This design was run with a modified .lib file in place of the original IHP SG13G2 PDK's. Gate delays, capacitances and power were changed (see the excerpt below), so these are not the results of the original IHP SG13G2. The PDK's .lef, .gds and wire RC files are unchanged.

[config.mk]
export PLATFORM = ihp-sg13g2
export DESIGN_NAME = fp_div_flat
export DESIGN_NICKNAME = d
export VERILOG_FILES = /design/src/rtl/fp_div_if.sv /design/src/rtl/fp_div.sv /design/src/flat_wrapper.sv
export SDC_FILE = /design/constraint.sdc
export NUM_CORES = 1
export LEC_CHECK = 0
export ABC_CLOCK_PERIOD_IN_PS = 4300
export CAP_MARGIN = 0
export CELL_PAD_IN_SITES_DETAIL_PLACEMENT = 1
export CELL_PAD_IN_SITES_GLOBAL_PLACEMENT = 2
export CORE_MARGIN = 20
export CORE_UTILIZATION = 41
export CTS_CLUSTER_DIAMETER = 80
export DETAILED_ROUTE_END_ITERATION = 12
export DONT_BUFFER_PORTS = 1
export GPL_TIMING_DRIVEN = 0
export LIB_FILES = /design/modified/sg13g2_stdcell_typ_1p20V_25C.lib
export PLACE_DENSITY_LB_ADDON = 0.1
export SYNTH_ARGS = -nofsm -noshare
export SYNTH_HDL_FRONTEND = slang
export SYNTH_SLANG_ARGS = --single-unit
[constraint.sdc]
create_clock -name clk -period 4.3 [get_ports clk]
set_clock_uncertainty 0.15 [all_clocks]
set_input_delay 0.86 -clock clk [delete_from_list [all_inputs] [get_ports clk]]
set_output_delay 0.86 -clock clk [all_outputs]
set_load 0.03 [all_outputs]
[src/rtl/fp_div_if.sv]
// ---------------------------------------------------------------------------
// fp_div_if
// Request/result bundle for the binary32 divider.
//   start     request strobe (master -> slave)
//   dividend  binary32 numerator (master -> slave)
//   divisor   binary32 denominator (master -> slave)
//   quotient  binary32 result, held until the next completion (slave -> master)
//   done      one-cycle completion pulse (slave -> master)
//   busy      division in flight (slave -> master)
// ---------------------------------------------------------------------------
interface fp_div_if;
   logic        start;
   logic [31:0] dividend;
   logic [31:0] divisor;
   logic [31:0] quotient;
   logic        done;
   logic        busy;

   modport master (output start, dividend, divisor, input quotient, done, busy);
   modport slave  (input start, dividend, divisor, output quotient, done, busy);
endinterface

[src/rtl/fp_div.sv]
// ---------------------------------------------------------------------------
// fp_div
// IEEE-754 binary32 divider, round-to-nearest-even, radix-2 restoring divide
// producing one quotient bit per clock. Fixed latency of 27 cycles from the
// accepting edge to the done pulse, specials included. Subnormal inputs are
// read as zero and subnormal results flush to signed zero.
// Ports:
//   clk    rising-edge clock
//   reset  synchronous, active-high; discards any division in flight
//   bus    fp_div_if.slave: start/dividend/divisor in, quotient/done/busy out
// ---------------------------------------------------------------------------
module fp_div (
   input  logic     clk,
   input  logic     reset,
   fp_div_if.slave  bus
);
   typedef enum logic [1:0] {
      S_IDLE  = 2'd0,
      S_DIV   = 2'd1,
      S_ROUND = 2'd2
   } state_t;

   state_t             state_r;
   state_t             state_nxt_s;
   logic [4:0]         cnt_r;
   logic [24:0]        rem_r;
   logic [23:0]        mb_r;
   logic [25:0]        q_r;
   logic signed [9:0]  exp_r;
   logic               sign_r;
   logic               special_r;
   logic [31:0]        special_val_r;
   logic [31:0]        quotient_r;
   logic               done_r;
   logic               busy_r;

   logic               accept_s;
   logic [7:0]         ea_s;
   logic [7:0]         eb_s;
   logic [22:0]        fa_s;
   logic [22:0]        fb_s;
   logic               sign_s;
   logic               spec_s;
   logic [31:0]        spec_val_s;
   logic signed [9:0]  exp_init_s;
   logic               qbit_s;
   logic [23:0]        rem_sub_s;
   logic [23:0]        mant_s;
   logic               guard_s;
   logic               sticky_s;
   logic signed [9:0]  exp_norm_s;
   logic               round_up_s;
   logic [24:0]        mant_rnd_s;
   logic signed [9:0]  exp_fin_s;
   logic [22:0]        frac_s;
   logic [31:0]        result_s;

   assign accept_s = (state_r == S_IDLE) && bus.start;
   assign ea_s     = bus.dividend[30:23];
   assign eb_s     = bus.divisor[30:23];
   assign fa_s     = bus.dividend[22:0];
   assign fb_s     = bus.divisor[22:0];
   assign sign_s   = bus.dividend[31] ^ bus.divisor[31];

   // 10-bit signed intermediate so that underflow/overflow stay visible
   assign exp_init_s = $signed({2'b00, ea_s}) - $signed({2'b00, eb_s}) + 10'sd127;

   assign bus.quotient = quotient_r;
   assign bus.done     = done_r;
   assign bus.busy     = busy_r;

   // Operand classification: special results are decided at accept time
   always_comb begin
      logic a_nan, b_nan, a_inf, b_inf, a_zero, b_zero;
      a_nan  = (ea_s == 8'hFF) && (fa_s != 23'd0);
      b_nan  = (eb_s == 8'hFF) && (fb_s != 23'd0);
      a_inf  = (ea_s == 8'hFF) && (fa_s == 23'd0);
      b_inf  = (eb_s == 8'hFF) && (fb_s == 23'd0);
      a_zero = (ea_s == 8'h00);    // subnormals read as zero
      b_zero = (eb_s == 8'h00);
      spec_s     = 1'b1;
      spec_val_s = 32'h7FC0_0000;
      if (a_nan || b_nan || (a_zero && b_zero) || (a_inf && b_inf)) begin
         spec_val_s = 32'h7FC0_0000;
      end else if (a_inf || b_zero) begin
         spec_val_s = {sign_s, 8'hFF, 23'd0};
      end else if (a_zero || b_inf) begin
         spec_val_s = {sign_s, 31'd0};
      end else begin
         spec_s     = 1'b0;
         spec_val_s = 32'd0;
      end
   end

   // One restoring-divide step: subtract the divisor when it fits
   always_comb begin
      qbit_s = (rem_r >= {1'b0, mb_r});
      if (qbit_s) begin
         rem_sub_s = 24'(rem_r - {1'b0, mb_r});
      end else begin
         rem_sub_s = rem_r[23:0];
      end
   end

   // Normalize, round to nearest even and pack the final result
   always_comb begin
      // q_r holds floor(ma/mb * 2^25); bit 25 set means the ratio is >= 1
      if (q_r[25]) begin
         mant_s     = q_r[25:2];
         guard_s    = q_r[1];
         sticky_s   = q_r[0] | (rem_r != 25'd0);
         exp_norm_s = exp_r;
      end else begin
         mant_s     = q_r[24:1];
         guard_s    = q_r[0];
         sticky_s   = (rem_r != 25'd0);
         exp_norm_s = exp_r - 10'sd1;
      end
      round_up_s = guard_s & (sticky_s | mant_s[0]);
      mant_rnd_s = {1'b0, mant_s} + {24'd0, round_up_s};
      if (mant_rnd_s[24]) begin
         exp_fin_s = exp_norm_s + 10'sd1;
         frac_s    = mant_rnd_s[23:1];
      end else begin
         exp_fin_s = exp_norm_s;
         frac_s    = mant_rnd_s[22:0];
      end
      if (special_r) begin
         result_s = special_val_r;
      end else if (exp_fin_s <= 10'sd0) begin
         result_s = {sign_r, 31'd0};
      end else if (exp_fin_s >= 10'sd255) begin
         result_s = {sign_r, 8'hFF, 23'd0};
      end else begin
         result_s = {sign_r, exp_fin_s[7:0], frac_s};
      end
   end

   // State register
   always_ff @(posedge clk) begin
      if (reset) begin
         state_r <= S_IDLE;
      end else begin
         state_r <= state_nxt_s;
      end
   end

   // Next-state logic: 26 divide cycles then one rounding cycle
   always_comb begin
      state_nxt_s = state_r;
      case (state_r)
         S_IDLE: begin
            if (bus.start) begin
               state_nxt_s = S_DIV;
            end else begin
               state_nxt_s = S_IDLE;
            end
         end
         S_DIV: begin
            if (cnt_r == 5'd25) begin
               state_nxt_s = S_ROUND;
            end else begin
               state_nxt_s = S_DIV;
            end
         end
         S_ROUND: state_nxt_s = S_IDLE;
         default: state_nxt_s = S_IDLE;
      endcase
   end

   // Datapath: operand capture on accept, then one quotient bit per cycle
   always_ff @(posedge clk) begin
      if (reset) begin
         cnt_r         <= 5'd0;
         rem_r         <= 25'd0;
         mb_r          <= 24'd0;
         q_r           <= 26'd0;
         exp_r         <= 10'sd0;
         sign_r        <= 1'b0;
         special_r     <= 1'b0;
         special_val_r <= 32'd0;
      end else if (accept_s) begin
         cnt_r         <= 5'd0;
         rem_r         <= {2'b01, fa_s};
         mb_r          <= {1'b1, fb_s};
         q_r           <= 26'd0;
         exp_r         <= exp_init_s;
         sign_r        <= sign_s;
         special_r     <= spec_s;
         special_val_r <= spec_val_s;
      end else if (state_r == S_DIV) begin
         cnt_r <= cnt_r + 5'd1;
         rem_r <= {rem_sub_s, 1'b0};
         q_r   <= {q_r[24:0], qbit_s};
      end
   end

   // Registered outputs: result written and done pulsed on the rounding edge
   always_ff @(posedge clk) begin
      if (reset) begin
         quotient_r <= 32'd0;
         done_r     <= 1'b0;
         busy_r     <= 1'b0;
      end else begin
         done_r <= (state_r == S_ROUND);
         if (state_r == S_ROUND) begin
            quotient_r <= result_s;
            busy_r     <= 1'b0;
         end else if (accept_s) begin
            busy_r     <= 1'b1;
         end
      end
   end
endmodule

[src/flat_wrapper.sv]
// flat-port wrapper written by rule: the top's interface ports become plain ports
module fp_div_flat 
  (clk, reset, bus_start, bus_dividend, bus_divisor, bus_quotient, bus_done, bus_busy);
  fp_div_if bus_i ();
  input  logic clk;
  input  logic reset;
  input wire logic [$bits(bus_i.start)-1:0] bus_start;
  input wire logic [$bits(bus_i.dividend)-1:0] bus_dividend;
  input wire logic [$bits(bus_i.divisor)-1:0] bus_divisor;
  output wire logic [$bits(bus_i.quotient)-1:0] bus_quotient;
  output wire logic [$bits(bus_i.done)-1:0] bus_done;
  output wire logic [$bits(bus_i.busy)-1:0] bus_busy;
  assign bus_i.start = bus_start;
  assign bus_i.dividend = bus_dividend;
  assign bus_i.divisor = bus_divisor;
  assign bus_quotient = bus_i.quotient;
  assign bus_done = bus_i.done;
  assign bus_busy = bus_i.busy;
  fp_div u_core (.clk(clk), .reset(reset), .bus(bus_i));
endmodule
[ihp-sg13g2_excerpts/config.mk]
# From ihp-sg13g2/config.mk (excerpt)
# The design's config.mk overrides what is set with ?=.
export DONT_USE_CELLS += \
sg13g2_lgcp_1 \
sg13g2_sighold \
sg13g2_slgcp_1 \
sg13g2_dfrbp_2
export IO_PLACER_V ?= Metal2
export IO_PLACER_H ?= Metal3
export MIN_ROUTING_LAYER    ?= Metal2
export MAX_ROUTING_LAYER    ?= Metal5
[ihp-sg13g2_excerpts/tech.lef]
# From ihp-sg13g2/lef/sg13g2_tech.lef (excerpt)
LAYER Metal2
  TYPE ROUTING ;
  DIRECTION VERTICAL ;
  PITCH 0.48 ;
  WIDTH 0.20 ;
END Metal2
LAYER Metal3
  TYPE ROUTING ;
  DIRECTION HORIZONTAL ;
  PITCH 0.42 ;
  WIDTH 0.20 ;
END Metal3
LAYER Metal4
  TYPE ROUTING ;
  DIRECTION VERTICAL ;
  PITCH 0.48 ;
  WIDTH 0.20 ;
END Metal4
LAYER Metal5
  TYPE ROUTING ;
  DIRECTION HORIZONTAL ;
  PITCH 0.42 ;
  WIDTH 0.20 ;
END Metal5
# From ihp-sg13g2/lef/sg13g2_stdcell.lef (excerpt)
SITE CoreSite
  CLASS CORE ;
  SIZE 0.48 BY 3.78 ;
END CoreSite
[ihp-sg13g2_excerpts/setRC.tcl]
# From ihp-sg13g2/setRC.tcl (excerpt)
# Resistance in kohm and capacitance in pF, per um of wire. Final timing uses extracted values instead.
set_layer_rc -layer Metal2 -resistance 2.53519E-03 -capacitance 1.69121E-04
set_layer_rc -layer Metal3 -resistance 1.54329E-03 -capacitance 1.82832E-04
set_layer_rc -layer Metal4 -resistance 6.31424E-04 -capacitance 1.66454E-04
set_layer_rc -layer Metal5 -resistance 6.84051E-04 -capacitance 8.57431E-05
set_wire_rc -signal -resistance 2.07259E-03 -capacitance 1.73072E-04
set_wire_rc -clock -resistance 2.48603E-03 -capacitance 1.44812E-04
[ihp-sg13g2_excerpts/modified/cells.lib]
/* modified .lib (not the original values) */
/* Excerpt of the modified library that the flow read. It holds, for a selection of cell families,
   the type with the most instances after synthesis of run 1. It also covers part of the worst setup
   path after layout of run 1. Delay tables are given for some arcs of that path, cut to the rows
   and columns near its slews and loads. Where several tables fit an arc's edges, the slowest sets
   its delay; tables that set no delay on this path are left out. The other tables are samples, cut
   to their first index points. Everything else is left out. */
/* /design/modified/sg13g2_stdcell_typ_1p20V_25C.lib (modified) */
library (sg13g2_stdcell_typ_1p20V_25C) {
  delay_model : table_lookup;
  capacitive_load_unit (1,pf);
  leakage_power_unit : "1pW";
  time_unit : "1ns";
  voltage_unit : "1V";
  nom_voltage : 1.2;
  power_lut_template (POWER_7x7ds1) {
    variable_1 : input_transition_time;
    variable_2 : total_output_net_capacitance;
  }
  lu_table_template (TIMING_DELAY_7x7ds1) {
    variable_1 : input_net_transition;
    variable_2 : total_output_net_capacitance;
  }
  power_lut_template (passive_POWER_7x1ds1) {
    variable_1 : input_transition_time;
  }
  cell (sg13g2_a21o_1) {
    area : 12.7008;
    pin (X) {
      direction : "output";
      function : "((A1*A2)+B1)";
      timing () {
        related_pin : "B1";
        timing_sense : positive_unate;
        timing_type : combinational;
        when : "(A1 * !A2)";
        cell_rise (TIMING_DELAY_7x7ds1) {
          index_1 ("0.0186, 0.0966, 0.174");
          index_2 ("0.001, 0.0234");
          values ( \
            "0.0983827, 0.221679", \
            "0.161724, 0.287922", \
            "0.201252, 0.331791" \
          );
        }
      }
    }
    pin (A1) {
      direction : "input";
      capacitance : 0.00206536;
    }
    pin (A2) {
      direction : "input";
      capacitance : 0.00213358;
    }
    pin (B1) {
      direction : "input";
      capacitance : 0.00200004;
    }
  }
  cell (sg13g2_a21oi_1) {
    area : 9.072;
    cell_leakage_power : 157.978;
    pin (Y) {
      direction : "output";
      function : "!((A1*A2)+B1)";
      internal_power () {
        related_pin : "B1";
        rise_power (POWER_7x7ds1) {
          index_1 ("0.0186, 0.0966");
          index_2 ("0.001, 0.0234");
          values ( \
            "0.0025355, 0.00304138", \
            "0.00246829, 0.00276001" \
          );
        }
      }
    }
    pin (A1) {
      direction : "input";
      capacitance : 0.00229058;
    }
    pin (A2) {
      direction : "input";
      capacitance : 0.00231761;
    }
    pin (B1) {
      direction : "input";
      capacitance : 0.0021875;
    }
  }
  cell (sg13g2_and2_1) {
    area : 9.072;
    cell_leakage_power : 242.194;
    pin (X) {
      direction : "output";
      function : "(A*B)";
      timing () {
        related_pin : "A";
        timing_sense : positive_unate;
        timing_type : combinational;
        cell_rise (TIMING_DELAY_7x7ds1) {
          index_1 ("0.0186, 0.0966, 0.174");
          index_2 ("0.001, 0.0234, 0.039");
          values ( \
            "0.0908276, 0.185062, 0.244935", \
            "0.134927, 0.230496, 0.290265", \
            "0.163867, 0.260567, 0.320646" \
          );
        }
      }
    }
    pin (A) {
      direction : "input";
      capacitance : 0.00241543;
    }
    pin (B) {
      direction : "input";
      capacitance : 0.00240931;
    }
  }
  cell (sg13g2_buf_1) {
    area : 7.2576;
    cell_leakage_power : 129.071;
    pin (X) {
      direction : "output";
      function : "A";
    }
    pin (A) {
      direction : "input";
      capacitance : 0.00172018;
    }
  }
  cell (sg13g2_buf_16) {
    area : 45.36;
    pin (X) {
      direction : "output";
      function : "A";
      timing () {
        related_pin : "A";
        timing_sense : positive_unate;
        timing_type : combinational;
        cell_rise (TIMING_DELAY_7x7ds1) {
          index_1 ("0.0186, 0.0966");
          index_2 ("0.001, 0.3744");
          values ( \
            "0.0761187, 0.176721", \
            "0.12731, 0.229535" \
          );
        }
      }
    }
    pin (A) {
      direction : "input";
      capacitance : 0.0129579;
    }
  }
  cell (sg13g2_dfrbpq_1) {
    area : 48.9888;
    cell_leakage_power : 587.093;
    pin (Q) {
      direction : "output";
      function : "IQ";
      timing () {
        related_pin : "CLK";
        timing_sense : non_unate;
        timing_type : rising_edge;
        cell_rise (TIMING_DELAY_7x7ds1) {
          index_1 ("0.0186, 0.0966");
          index_2 ("0.001, 0.0234, 0.039");
          values ( \
            "0.27042, 0.383292, 0.458229", \
            "0.335418, 0.449284, 0.524422" \
          );
        }
      }
    }
    pin (CLK) {
      direction : "input";
      capacitance : 0.00218805;
      internal_power () {
        rise_power (passive_POWER_7x1ds1) {
          index_1 ("0.0186, 0.0966");
          values ( \
            "0.00850604, 0.00820859" \
          );
        }
      }
    }
    pin (D) {
      direction : "input";
      capacitance : 0.0011215;
    }
    pin (RESET_B) {
      direction : "input";
      capacitance : 0.00401846;
    }
    ff (IQ,IQN) {
      clear : "RESET_B'";
      clocked_on : "CLK";
      next_state : "D";
    }
  }
  cell (sg13g2_inv_1) {
    area : 5.4432;
    cell_leakage_power : 155.618;
    pin (Y) {
      direction : "output";
      function : "!(A)";
      timing () {
        related_pin : "A";
        timing_sense : negative_unate;
        timing_type : combinational;
        cell_rise (TIMING_DELAY_7x7ds1) {
          index_1 ("0.0186, 0.0966, 0.174");
          index_2 ("0.001, 0.0234");
          values ( \
            "0.0234438, 0.0967825", \
            "0.0454101, 0.145212", \
            "0.0563836, 0.183574" \
          );
        }
      }
    }
    pin (A) {
      direction : "input";
      capacitance : 0.00197854;
    }
  }
  cell (sg13g2_mux2_1) {
    area : 18.144;
    cell_leakage_power : 320.241;
    pin (X) {
      direction : "output";
      function : "(!S*A0)+(S*A1)";
      timing () {
        related_pin : "A0";
        timing_sense : positive_unate;
        timing_type : combinational;
        cell_rise (TIMING_DELAY_7x7ds1) {
          index_1 ("0.0186, 0.0966, 0.174");
          index_2 ("0.001, 0.0234");
          values ( \
            "0.134529, 0.254782", \
            "0.195002, 0.315822", \
            "0.236154, 0.358494" \
          );
        }
      }
    }
    pin (A0) {
      direction : "input";
      capacitance : 0.00197419;
    }
    pin (A1) {
      direction : "input";
      capacitance : 0.00204807;
    }
    pin (S) {
      direction : "input";
      capacitance : 0.00358572;
    }
  }
  cell (sg13g2_nand2_1) {
    area : 7.2576;
    cell_leakage_power : 164.116;
    pin (Y) {
      direction : "output";
      function : "!(A*B)";
      internal_power () {
        related_pin : "B";
        rise_power (POWER_7x7ds1) {
          index_1 ("0.0186, 0.0966");
          index_2 ("0.001, 0.0234, 0.039");
          values ( \
            "0.00141943, 0.00152679, 0.00150883", \
            "0.00130842, 0.00142773, 0.00143152" \
          );
        }
      }
    }
    pin (A) {
      direction : "input";
      capacitance : 0.00196243;
    }
    pin (B) {
      direction : "input";
      capacitance : 0.00202512;
    }
  }
  cell (sg13g2_nand4_1) {
    area : 10.8864;
    pin (Y) {
      direction : "output";
      function : "!(A*B*C*D)";
      timing () {
        related_pin : "A";
        timing_sense : negative_unate;
        timing_type : combinational;
        cell_fall (TIMING_DELAY_7x7ds1) {
          index_1 ("0.0186, 0.0966");
          index_2 ("0.001, 0.0234");
          values ( \
            "0.0805705, 0.333056", \
            "0.11743, 0.379996" \
          );
        }
      }
    }
    pin (A) {
      direction : "input";
      capacitance : 0.0019523;
    }
    pin (B) {
      direction : "input";
      capacitance : 0.00204703;
    }
    pin (C) {
      direction : "input";
      capacitance : 0.00205977;
    }
    pin (D) {
      direction : "input";
      capacitance : 0.00203955;
    }
  }
  cell (sg13g2_nor2_1) {
    area : 7.2576;
    cell_leakage_power : 131.848;
    pin (Y) {
      direction : "output";
      function : "!(A+B)";
    }
    pin (A) {
      direction : "input";
      capacitance : 0.00200685;
    }
    pin (B) {
      direction : "input";
      capacitance : 0.00192658;
    }
  }
  cell (sg13g2_nor3_1) {
    area : 9.072;
    pin (Y) {
      direction : "output";
      function : "!(A+B+C)";
      timing () {
        related_pin : "A";
        timing_sense : negative_unate;
        timing_type : combinational;
        cell_fall (TIMING_DELAY_7x7ds1) {
          index_1 ("0.0186, 0.0966, 0.174");
          index_2 ("0.001, 0.0234");
          values ( \
            "0.0369779, 0.104671", \
            "0.0784776, 0.167145", \
            "0.103051, 0.215174" \
          );
        }
      }
    }
    pin (A) {
      direction : "input";
      capacitance : 0.00198725;
    }
    pin (B) {
      direction : "input";
      capacitance : 0.00199469;
    }
    pin (C) {
      direction : "input";
      capacitance : 0.00191318;
    }
  }
  cell (sg13g2_o21ai_1) {
    area : 9.072;
    cell_leakage_power : 287.473;
    pin (Y) {
      direction : "output";
      function : "!((A1+A2)*B1)";
      timing () {
        related_pin : "A2";
        timing_sense : negative_unate;
        timing_type : combinational;
        cell_fall (TIMING_DELAY_7x7ds1) {
          index_1 ("0.174, 0.3294");
          index_2 ("0.001, 0.0234");
          values ( \
            "0.12495, 0.328102", \
            "0.149901, 0.405387" \
          );
        }
      }
    }
    pin (A1) {
      direction : "input";
      capacitance : 0.00262981;
    }
    pin (A2) {
      direction : "input";
      capacitance : 0.00260567;
    }
    pin (B1) {
      direction : "input";
      capacitance : 0.00250351;
    }
  }
  cell (sg13g2_or2_1) {
    area : 9.072;
    cell_leakage_power : 234.386;
    pin (X) {
      direction : "output";
      function : "(A+B)";
      timing () {
        related_pin : "A";
        timing_sense : positive_unate;
        timing_type : combinational;
        cell_rise (TIMING_DELAY_7x7ds1) {
          index_1 ("0.0186, 0.0966, 0.174");
          index_2 ("0.001, 0.0234");
          values ( \
            "0.0958234, 0.20798", \
            "0.159002, 0.272048", \
            "0.199745, 0.314269" \
          );
        }
      }
    }
    pin (A) {
      direction : "input";
      capacitance : 0.00234531;
    }
    pin (B) {
      direction : "input";
      capacitance : 0.00218226;
    }
  }
  cell (sg13g2_tiehi) {
    area : 7.2576;
    cell_leakage_power : 121.358;
    pin (L_HI) {
      direction : "output";
      function : "1";
    }
  }
  cell (sg13g2_xnor2_1) {
    area : 14.5152;
    cell_leakage_power : 329.156;
    pin (Y) {
      direction : "output";
      function : "!(A^B)";
    }
    pin (A) {
      direction : "input";
      capacitance : 0.00545314;
    }
    pin (B) {
      direction : "input";
      capacitance : 0.00493566;
    }
  }
  cell (sg13g2_xor2_1) {
    area : 14.5152;
    pin (X) {
      direction : "output";
      function : "(A^B)";
      timing () {
        related_pin : "B";
        timing_sense : positive_unate;
        timing_type : combinational;
        when : "!A";
        cell_fall (TIMING_DELAY_7x7ds1) {
          index_1 ("0.174, 0.3294");
          index_2 ("0.001, 0.0234");
          values ( \
            "0.176132, 0.260513", \
            "0.215908, 0.304408" \
          );
        }
      }
    }
    pin (A) {
      direction : "input";
      capacitance : 0.00557291;
    }
    pin (B) {
      direction : "input";
      capacitance : 0.00498154;
    }
  }
}
# results with the modified .lib
# Use of the excerpt's cells after synthesis of run 1
[synth_cell_usage]
columns = ["cell_type", "count", "total_area_um2"]
rows = [
  ["nand2_1", 218, 1582.2],
  ["dfrbpq_1", 131, 6417.5],
  ["a21oi_1", 120, 1088.6],
  ["buf_1", 117, 849.1],
  ["o21ai_1", 110, 997.9],
  ["nor2_1", 101, 733.0],
  ["xnor2_1", 44, 638.7],
  ["inv_1", 42, 228.6],
  ["nand4_1", 35, 381.0],
  ["a21o_1", 33, 419.1],
  ["xor2_1", 32, 464.5],
  ["nor3_1", 27, 244.9],
  ["and2_1", 19, 172.4],
  ["mux2_1", 17, 308.4],
  ["or2_1", 8, 72.6],
  ["tiehi", 1, 7.3],
  ["types not in the excerpt (22)", 226, 2521.3],
  ["total", 1281, 17127.2],
]

# Slew, load and delay along the final worst setup path of run 1
# With extracted wires. A load is pins plus wire; the timer also models wire resistance, so a delay can differ from the table's value at that load.
[layout_path_start]
path_type = "reg2reg"
launch_clk_at_ns = 0.4715
[layout_path_arcs]
columns = ["cell_type", "pins", "edge_in_out", "wire_delay_in_ns", "input_slew_ns", "output_load_pF", "cell_delay_ns", "out_arrival_ns"]
rows = [
  ["dfrbpq_1", "CLK to Q", "rise to rise", 0.0000, 0.0304, 0.0085, 0.3180, 0.7895],
  ["buf_8", "A to X", "rise to rise", 0.0001, 0.0767, 0.0210, 0.1250, 0.9145],
  ["nand2b_2", "B to Y", "rise to fall", 0.0005, 0.0357, 0.0195, 0.1054, 1.0204],
  ["a221oi_1", "B1 to Y", "fall to rise", 0.0004, 0.0992, 0.0050, 0.2963, 1.3170],
  ["buf_2", "A to X", "rise to rise", 0.0000, 0.2442, 0.0200, 0.2236, 1.5406],
  ["buf_1", "A to X", "rise to rise", 0.0003, 0.0781, 0.0062, 0.1230, 1.6639],
  ["buf_1", "A to X", "rise to rise", 0.0001, 0.0492, 0.0097, 0.1202, 1.7842],
  ["o21ai_1", "A1 to Y", "rise to fall", 0.0002, 0.0663, 0.0123, 0.1878, 1.9722],
  ["nor2_1", "A to Y", "fall to rise", 0.0002, 0.1605, 0.0058, 0.1443, 2.1167],
  ["nor3_1", "A to Y", "rise to fall", 0.0001, 0.1041, 0.0103, 0.1186, 2.2353],
  ["o21ai_1", "A2 to Y", "fall to rise", 0.0002, 0.0967, 0.0090, 0.2437, 2.4792],
  ["o21ai_1", "A2 to Y", "rise to fall", 0.0001, 0.2117, 0.0066, 0.1854, 2.6647],
  ["[... 2 more ...]", "--", "--", "--", "--", "--", "--", "--"],
  ["nand4_1", "A to Y", "rise to fall", 0.0000, 0.0432, 0.0051, 0.1393, 3.1590],
  ["buf_4", "A to X", "fall to fall", 0.0001, 0.1384, 0.0132, 0.1658, 3.3248],
  ["a221oi_1", "B1 to Y", "fall to rise", 0.0003, 0.0399, 0.0100, 0.3422, 3.6672],
  ["buf_2", "A to X", "rise to rise", 0.0002, 0.3490, 0.0117, 0.2365, 3.9039],
  ["a21o_1", "B1 to X", "rise to rise", 0.0002, 0.0645, 0.0078, 0.1736, 4.0776],
  ["buf_8", "A to X", "rise to rise", 0.0001, 0.0854, 0.0205, 0.1306, 4.2083],
  ["buf_16", "A to X", "rise to rise", 0.0002, 0.0360, 0.0277, 0.0947, 4.3031],
  ["buf_16", "A to X", "rise to rise", 0.0005, 0.0292, 0.0195, 0.0881, 4.3917],
  ["buf_16", "A to X", "rise to rise", 0.0002, 0.0263, 0.0357, 0.0903, 4.4822],
  ["nand4_1", "B to Y", "rise to fall", 0.0011, 0.0311, 0.0072, 0.1756, 4.6589],
  ["xor2_1", "B to X", "fall to fall", 0.0001, 0.1808, 0.0099, 0.2115, 4.8705],
  ["o21ai_1", "A2 to Y", "fall to rise", 0.0002, 0.1312, 0.0044, 0.2043, 5.0749],
]
[layout_capture]
arrival_time_ns = 5.0750
required_ns = 4.3553
setup_slack_ns = -0.7196

# results with the modified .lib
==> results of run 1 <==
==> logic make-up (layout without fill, tap and decap cells) <==
family	Yosys count	count (layout)	share of synthesized area
and+or+nand+nor	572	572	0.284
AOI/OAI and AO/OA	297	297	0.171
buffers and inverters	187	393	0.0879
DFF	131	131	0.375
xor gates and xnor gates	76	76	0.0644
muxes	17	17	0.0180
other	1	131	0.000424
==> routing by layer <==
metal   routed length [um]  GRT usage  up-vias  part of all wire
Metal2               25900      0.277     4475              0.55
Metal4                2160     0.0100        7             0.046
Metal1                   -          -     4944                 -
Metal3               18800      0.152      244              0.40
Metal5                  49          0        -            0.0010
==> tightest hold or removal path, cell delays in order, from the launching register on <==
cell and delay [ns]:
dfrbpq_1 0.31, xnor2_1 0.11, nor2_1 0.04
==> power breakdown <==
part | total (mW) | switching [mW] | internal, mW
sequential | 1.34 | 0.0192 | 1.32
clock | 1.45 | 0.422 | 1.03
combinational | 0.770 | 0.411 | 0.359
total | 3.56 | 0.852 | 2.71
==> per-stage QoR <==
stage	cell area [um^2]	worst slack [ns]	utilization	setup TNS, ns
after floorplan	18100	0.372	-	0
after CTS	21500	-0.536	0.527	-15.34
after detailed placement	18500	-1.36	0.453	-52.88
after global placement	18100	-0.591	0.442	-20.86
after global routing	21500	-1.09	0.525	-35.01
final	21500	-0.720	0.525	-18.53
==> sequential cells by signal, summed over array words and instances, names as in the netlist <==
register              cells
u_core.bus.quotient      32
u_core.q_r               26
u_core.rem_r             25
u_core.mb_r              24
u_core.exp_r             10
u_core.cnt_r              5
u_core.special_val_r      3
u_core.state_r            2
u_core.bus.busy           1
u_core.bus.done           1
u_core.sign_r             1
u_core.special_r          1
==> what timing repair did <==
action / CTS / global route
gates resized for setup: 79 / 21
setup buffers: 125 / 11
endpoints found under the setup margin: 56 / 56
pin swaps: 70 / 46
hold buffers: 0 / 0
==> cell type report <==
type	count	area share
Multi-Input combinational cell	962	0.434
Sequential cell	131	0.299
Timing Repair Buffer	156	0.0738
Tie cell	131	0.0443
Clock buffer	52	0.0713
Inverter	42	0.0106
Buffer	143	0.0667
==> final timing paths <==
path	startpoint	to	slack (ns)
setup / recovery	u_core.rem_r[1]$_SDFFE_PP0P_	u_core.rem_r[18]$_SDFFE_PP0P_	-0.72
hold / removal	u_core.cnt_r[4]$_SDFFE_PP0P_	u_core.cnt_r[4]$_SDFFE_PP0P_	0.37
hold reg to reg	u_core.cnt_r[4]$_SDFFE_PP0P_	u_core.cnt_r[4]$_SDFFE_PP0P_	0.37
setup reg to reg	u_core.rem_r[1]$_SDFFE_PP0P_	u_core.rem_r[18]$_SDFFE_PP0P_	-0.72
==> cell usage after synthesis (19+ instances only) <==
cell / number / share of area
o21ai_1: 110 / 0.058
nand4_1: 35 / 0.022
xor2_1: 32 / 0.027
nor3_1: 27 / 0.014
buf_1: 117 / 0.050
and2_1: 19 / 0.010
xnor2_1: 44 / 0.037
nor2_1: 101 / 0.043
a21o_1: 33 / 0.024
nand2b_1: 26 / 0.014
nor4_1: 25 / 0.016
nand2_1: 218 / 0.092
nor2b_1: 34 / 0.018
nand3_1: 48 / 0.025
a21oi_1: 120 / 0.064
inv_1: 42 / 0.013
dfrbpq_1: 131 / 0.37
a22oi_1: 20 / 0.013
==> impl_metrics.tcl, run 1 <==
set metrics [dict create \
    seqCellArea_um2 6420 \
    outcome "complete, but fails checks" \
    die_area_um2 59700 \
    ir_drop_mv 4.12 \
    cts_buffer_depth 3 \
    synth_warnings 1 \
    core_um2 40900 \
    required_ns 4.36 \
    grt_max_degree 17 \
    worst_path_most_repeated_cell "o21ai_1" \
    rsz0062_at_grt "yes" \
    r2r_cells 25 \
    place_congestion 0.507 \
    hold_class "reg -> reg" \
    critPathTopFamily "compound AO/OA/AOI/OAI gates" \
    p_leak_nw 2250 \
    drt_iter0_drc 520 \
    finalNonFillerCells 1617 \
    end_kind "flip-flop" \
    criticalPathCategory "reg -> reg" \
    wl_um 46800 \
    period_minus_slack_ns 5.02 \
    worst_pin_slew_ns 0.765 \
    syn_inst 1281 \
    dp_hpwl_um 35200 \
    ios 101 \
    grt_pass1_wl_um 72000 \
    cts_sinks 131 \
    drt_first_pass_iters 5 \
    whs_path_depth 2 \
    cpPeakStageDelay_ns 0.34 \
    clkLatencyLatePin_ns 0.50 \
    finalSetupViolCount 48 \
    portBuffers 0 \
    fillerInstances 2921 \
    fmax_ghz 0.199 \
    fin_crit_sh 1.17 \
    rows 53 \
    diodes 0 \
    start_util 0.419 \
    cts_tree "built" \
    ys_seq_area_frac 0.375 \
    synth_area_per_cell_um2 13.4 \
    cts_buffers 49 \
    die_h_um 244 \
    vias 9670 \
    die_w_um 244 \
    final.setup.worst_slack_ns -0.720 \
    relSlewSlack 0.695 \
    remaining_drc_errors 0 \
    track_usage 0.106 \
    hold_violations 0 \
    crit_path_max_fanout 7 \
    pwr_density_cell_nw_per_um2 166 \
    netlist_area_um2 17100 \
    ys_ff_latch 131 \
    wl_per_cell_um 29.0 \
    cp_num_cells 25 \
    path_clk_slew_ns 0.03 \
    power_mw 3.56 \
    htreeDepth 5 \
    drv_fanout 1 \
    holdWs_ns 0.368 \
    dp_cells 1471 \
    final_common_cell "buf_1" \
    drive_gt1_frac 0.0903 \
    viasPerCell 5.98 \
    arrival_ns 5.07 \
    num_tap_cells 0 \
    synthFlopType "dfrbpq_1" \
    first_global_vias 10000 \
    ctsRootBufferMaster "buf_8" \
    report.final.slew_viol_count 0 \
    violations "fanout limit, setup timing" \
    slowest_stage "a221oi_1" \
    crit_buf_inv 11 \
    antenna_found_initial 0 \
    multi_input_area_um2 9320 \
    drtAntennaViolNets 0 \
    synth_cell_type_count 38 \
    worstSetupStartpointType "flip-flop" \
    grt_overflow 0 \
    fin_nets 1683 \
    areaGrowthSynthToFinish_pct 25.4 \
    final_cell_mix "buf_1, nand2_1, tiehi" \
    cap_violations 0 \
]
(Power assumes the default switching activity.)
==> run 2, diff against run 1 <==
TNS_END_PERCENT = 1   (was default)
# results with the modified .lib
==> impl_metrics.tcl, run 2 (synthesized netlist as in run 1, its figures left out) <==
set metrics [dict create \
    fmax_ghz 0.196 \
    hold_violations 0 \
    violations "fanout limit, setup timing" \
    drt_first_pass_iters 5 \
    die_area_um2 59700 \
    drive_gt1_frac 0.0818 \
    viasPerCell 5.95 \
    required_ns 4.36 \
    drv_fanout 1 \
    finalSetupViolCount 56 \
    pwr_density_cell_nw_per_um2 168 \
    diodes 0 \
    crit_path_max_fanout 8 \
    final_cell_mix "buf_1, nand2_1, tiehi" \
    die_h_um 244 \
    end_kind "flip-flop" \
    cts_buffers 49 \
    criticalPathCategory "reg -> reg" \
    arrival_ns 5.16 \
    ios 101 \
    rsz0062_at_grt "yes" \
    remaining_drc_errors 0 \
    period_minus_slack_ns 5.10 \
    relSlewSlack 0.694 \
    grt_pass1_wl_um 71700 \
    areaGrowthSynthToFinish_pct 24.0 \
    fin_nets 1679 \
    place_congestion 0.507 \
    drt_iter0_drc 502 \
    ctsRootBufferMaster "buf_8" \
    outcome "complete, but fails checks" \
    start_util 0.419 \
    cts_tree "built" \
    num_tap_cells 0 \
    track_usage 0.106 \
    dp_hpwl_um 35200 \
    report.final.slew_viol_count 0 \
    ir_drop_mv 4.42 \
    path_clk_slew_ns 0.03 \
    core_um2 40900 \
    cap_violations 0 \
    largest_register_ffs 32 \
    portBuffers 0 \
    final.setup.worst_slack_ns -0.798 \
    htreeDepth 5 \
    grt_max_degree 17 \
    p_leak_nw 2280 \
    hold_class "reg -> reg" \
    cts_buffer_depth 3 \
    wl_um 46500 \
    cts_sinks 131 \
    drtAntennaViolNets 0 \
    final_common_cell "buf_1" \
    fin_crit_sh 1.19 \
    power_mw 3.56 \
    finalSetupTns_ns -26.08 \
    worstSetupStartpointType "flip-flop" \
    worst_pin_slew_ns 0.767 \
    clkLatencyLatePin_ns 0.50 \
    wl_per_cell_um 28.9 \
    die_w_um 244 \
    antenna_found_initial 0 \
    vias 9597 \
    first_global_vias 9919 \
    grt_overflow 0 \
    rows 53 \
]
## run 2: changes by cell type in the layout (fill, tap and decap cells not counted), sizes merged
cell | previous run | this run
buf | 351 | 347
## run 2: metrics by stage
step / hold WS [ns] / setup WS [ns] / area, um^2 / std cells / util
finish: 0.369 / -0.798 / 21200 / 1613 / 0.520
global route: 0.342 / -1.20 / 21200 / 1613 / 0.520
CTS: 0.377 / -0.536 / 21200 / 1623 / 0.518
detailed placement: 0.358 / -1.36 / 18500 / 1471 / 0.453
global placement: 0.360 / -0.591 / 18100 / 1411 / 0.442
floorplan: 0.300 / 0.372 / 18100 / 1411 / -
## run 2: layout make-up
type	instances	area, um^2
Inverter	42	229
Clock buffer	52	1530
Timing Repair Buffer	150	1420
Tie cell	131	951
Multi-Input combinational cell	962	9270
Buffer	145	1420
Sequential cell	131	6420
Fill cell	2923	19600
## run 2: worst max-delay path, stage by stage, from the launching register on
cell	delay (ns)
dfrbpq_2	0.34
nand2b_2	0.21
a221oi_1	0.28
buf_2	0.22
a21oi_2	0.17
o21ai_1	0.27
a221oi_1	0.22
buf_2	0.19
buf_1	0.10
nor2_2	0.08
nor3_2	0.06
a22oi_1	0.27
buf_1	0.18
nand4_1	0.15
buf_4	0.17
a221oi_1	0.34
buf_2	0.25
a21o_1	0.19
buf_8	0.14
buf_16	0.10
buf_16	0.09
buf_16	0.09
nand4_1	0.18
xor2_1	0.21
o21ai_1	0.20
## run 2: timing repair
action	CTS	global route
setup buffers	105	5
resized for setup	55	19
endpoints found under the setup margin	56	56
hold buffers	0	0
gates cloned	0	0
pin swaps	47	38
## run 2: worst paths after layout
check                                                  start  slack (ns)  depth (start not counted)                       endpoint
worst max-delay path             u_core.mb_r[1]$_SDFFE_PP0P_       -0.80                         24  u_core.rem_r[18]$_SDFFE_PP0P_
worst min-delay path            u_core.cnt_r[4]$_SDFFE_PP0P_        0.37                          2   u_core.cnt_r[4]$_SDFFE_PP0P_
worst max register to register   u_core.mb_r[1]$_SDFFE_PP0P_       -0.80                         24  u_core.rem_r[18]$_SDFFE_PP0P_
worst min register to register  u_core.cnt_r[4]$_SDFFE_PP0P_        0.37                          2   u_core.cnt_r[4]$_SDFFE_PP0P_
## run 2: layer usage
metal   vias to the layer above  share of wire  global-route usage  wire [um]
Metal4                        0          0.042             0.00864       1970
Metal2                     4430           0.56               0.278      25900
Metal3                      223           0.40               0.152      18700
Metal1                     4944              -                   -          -
Metal5                        -              0                   0          0
## run 2: where the power goes
group	internal, mW	total, mW	switching [mW]
logic	0.357	0.768	0.411
registers	1.32	1.34	0.0191
clock network	1.03	1.45	0.420
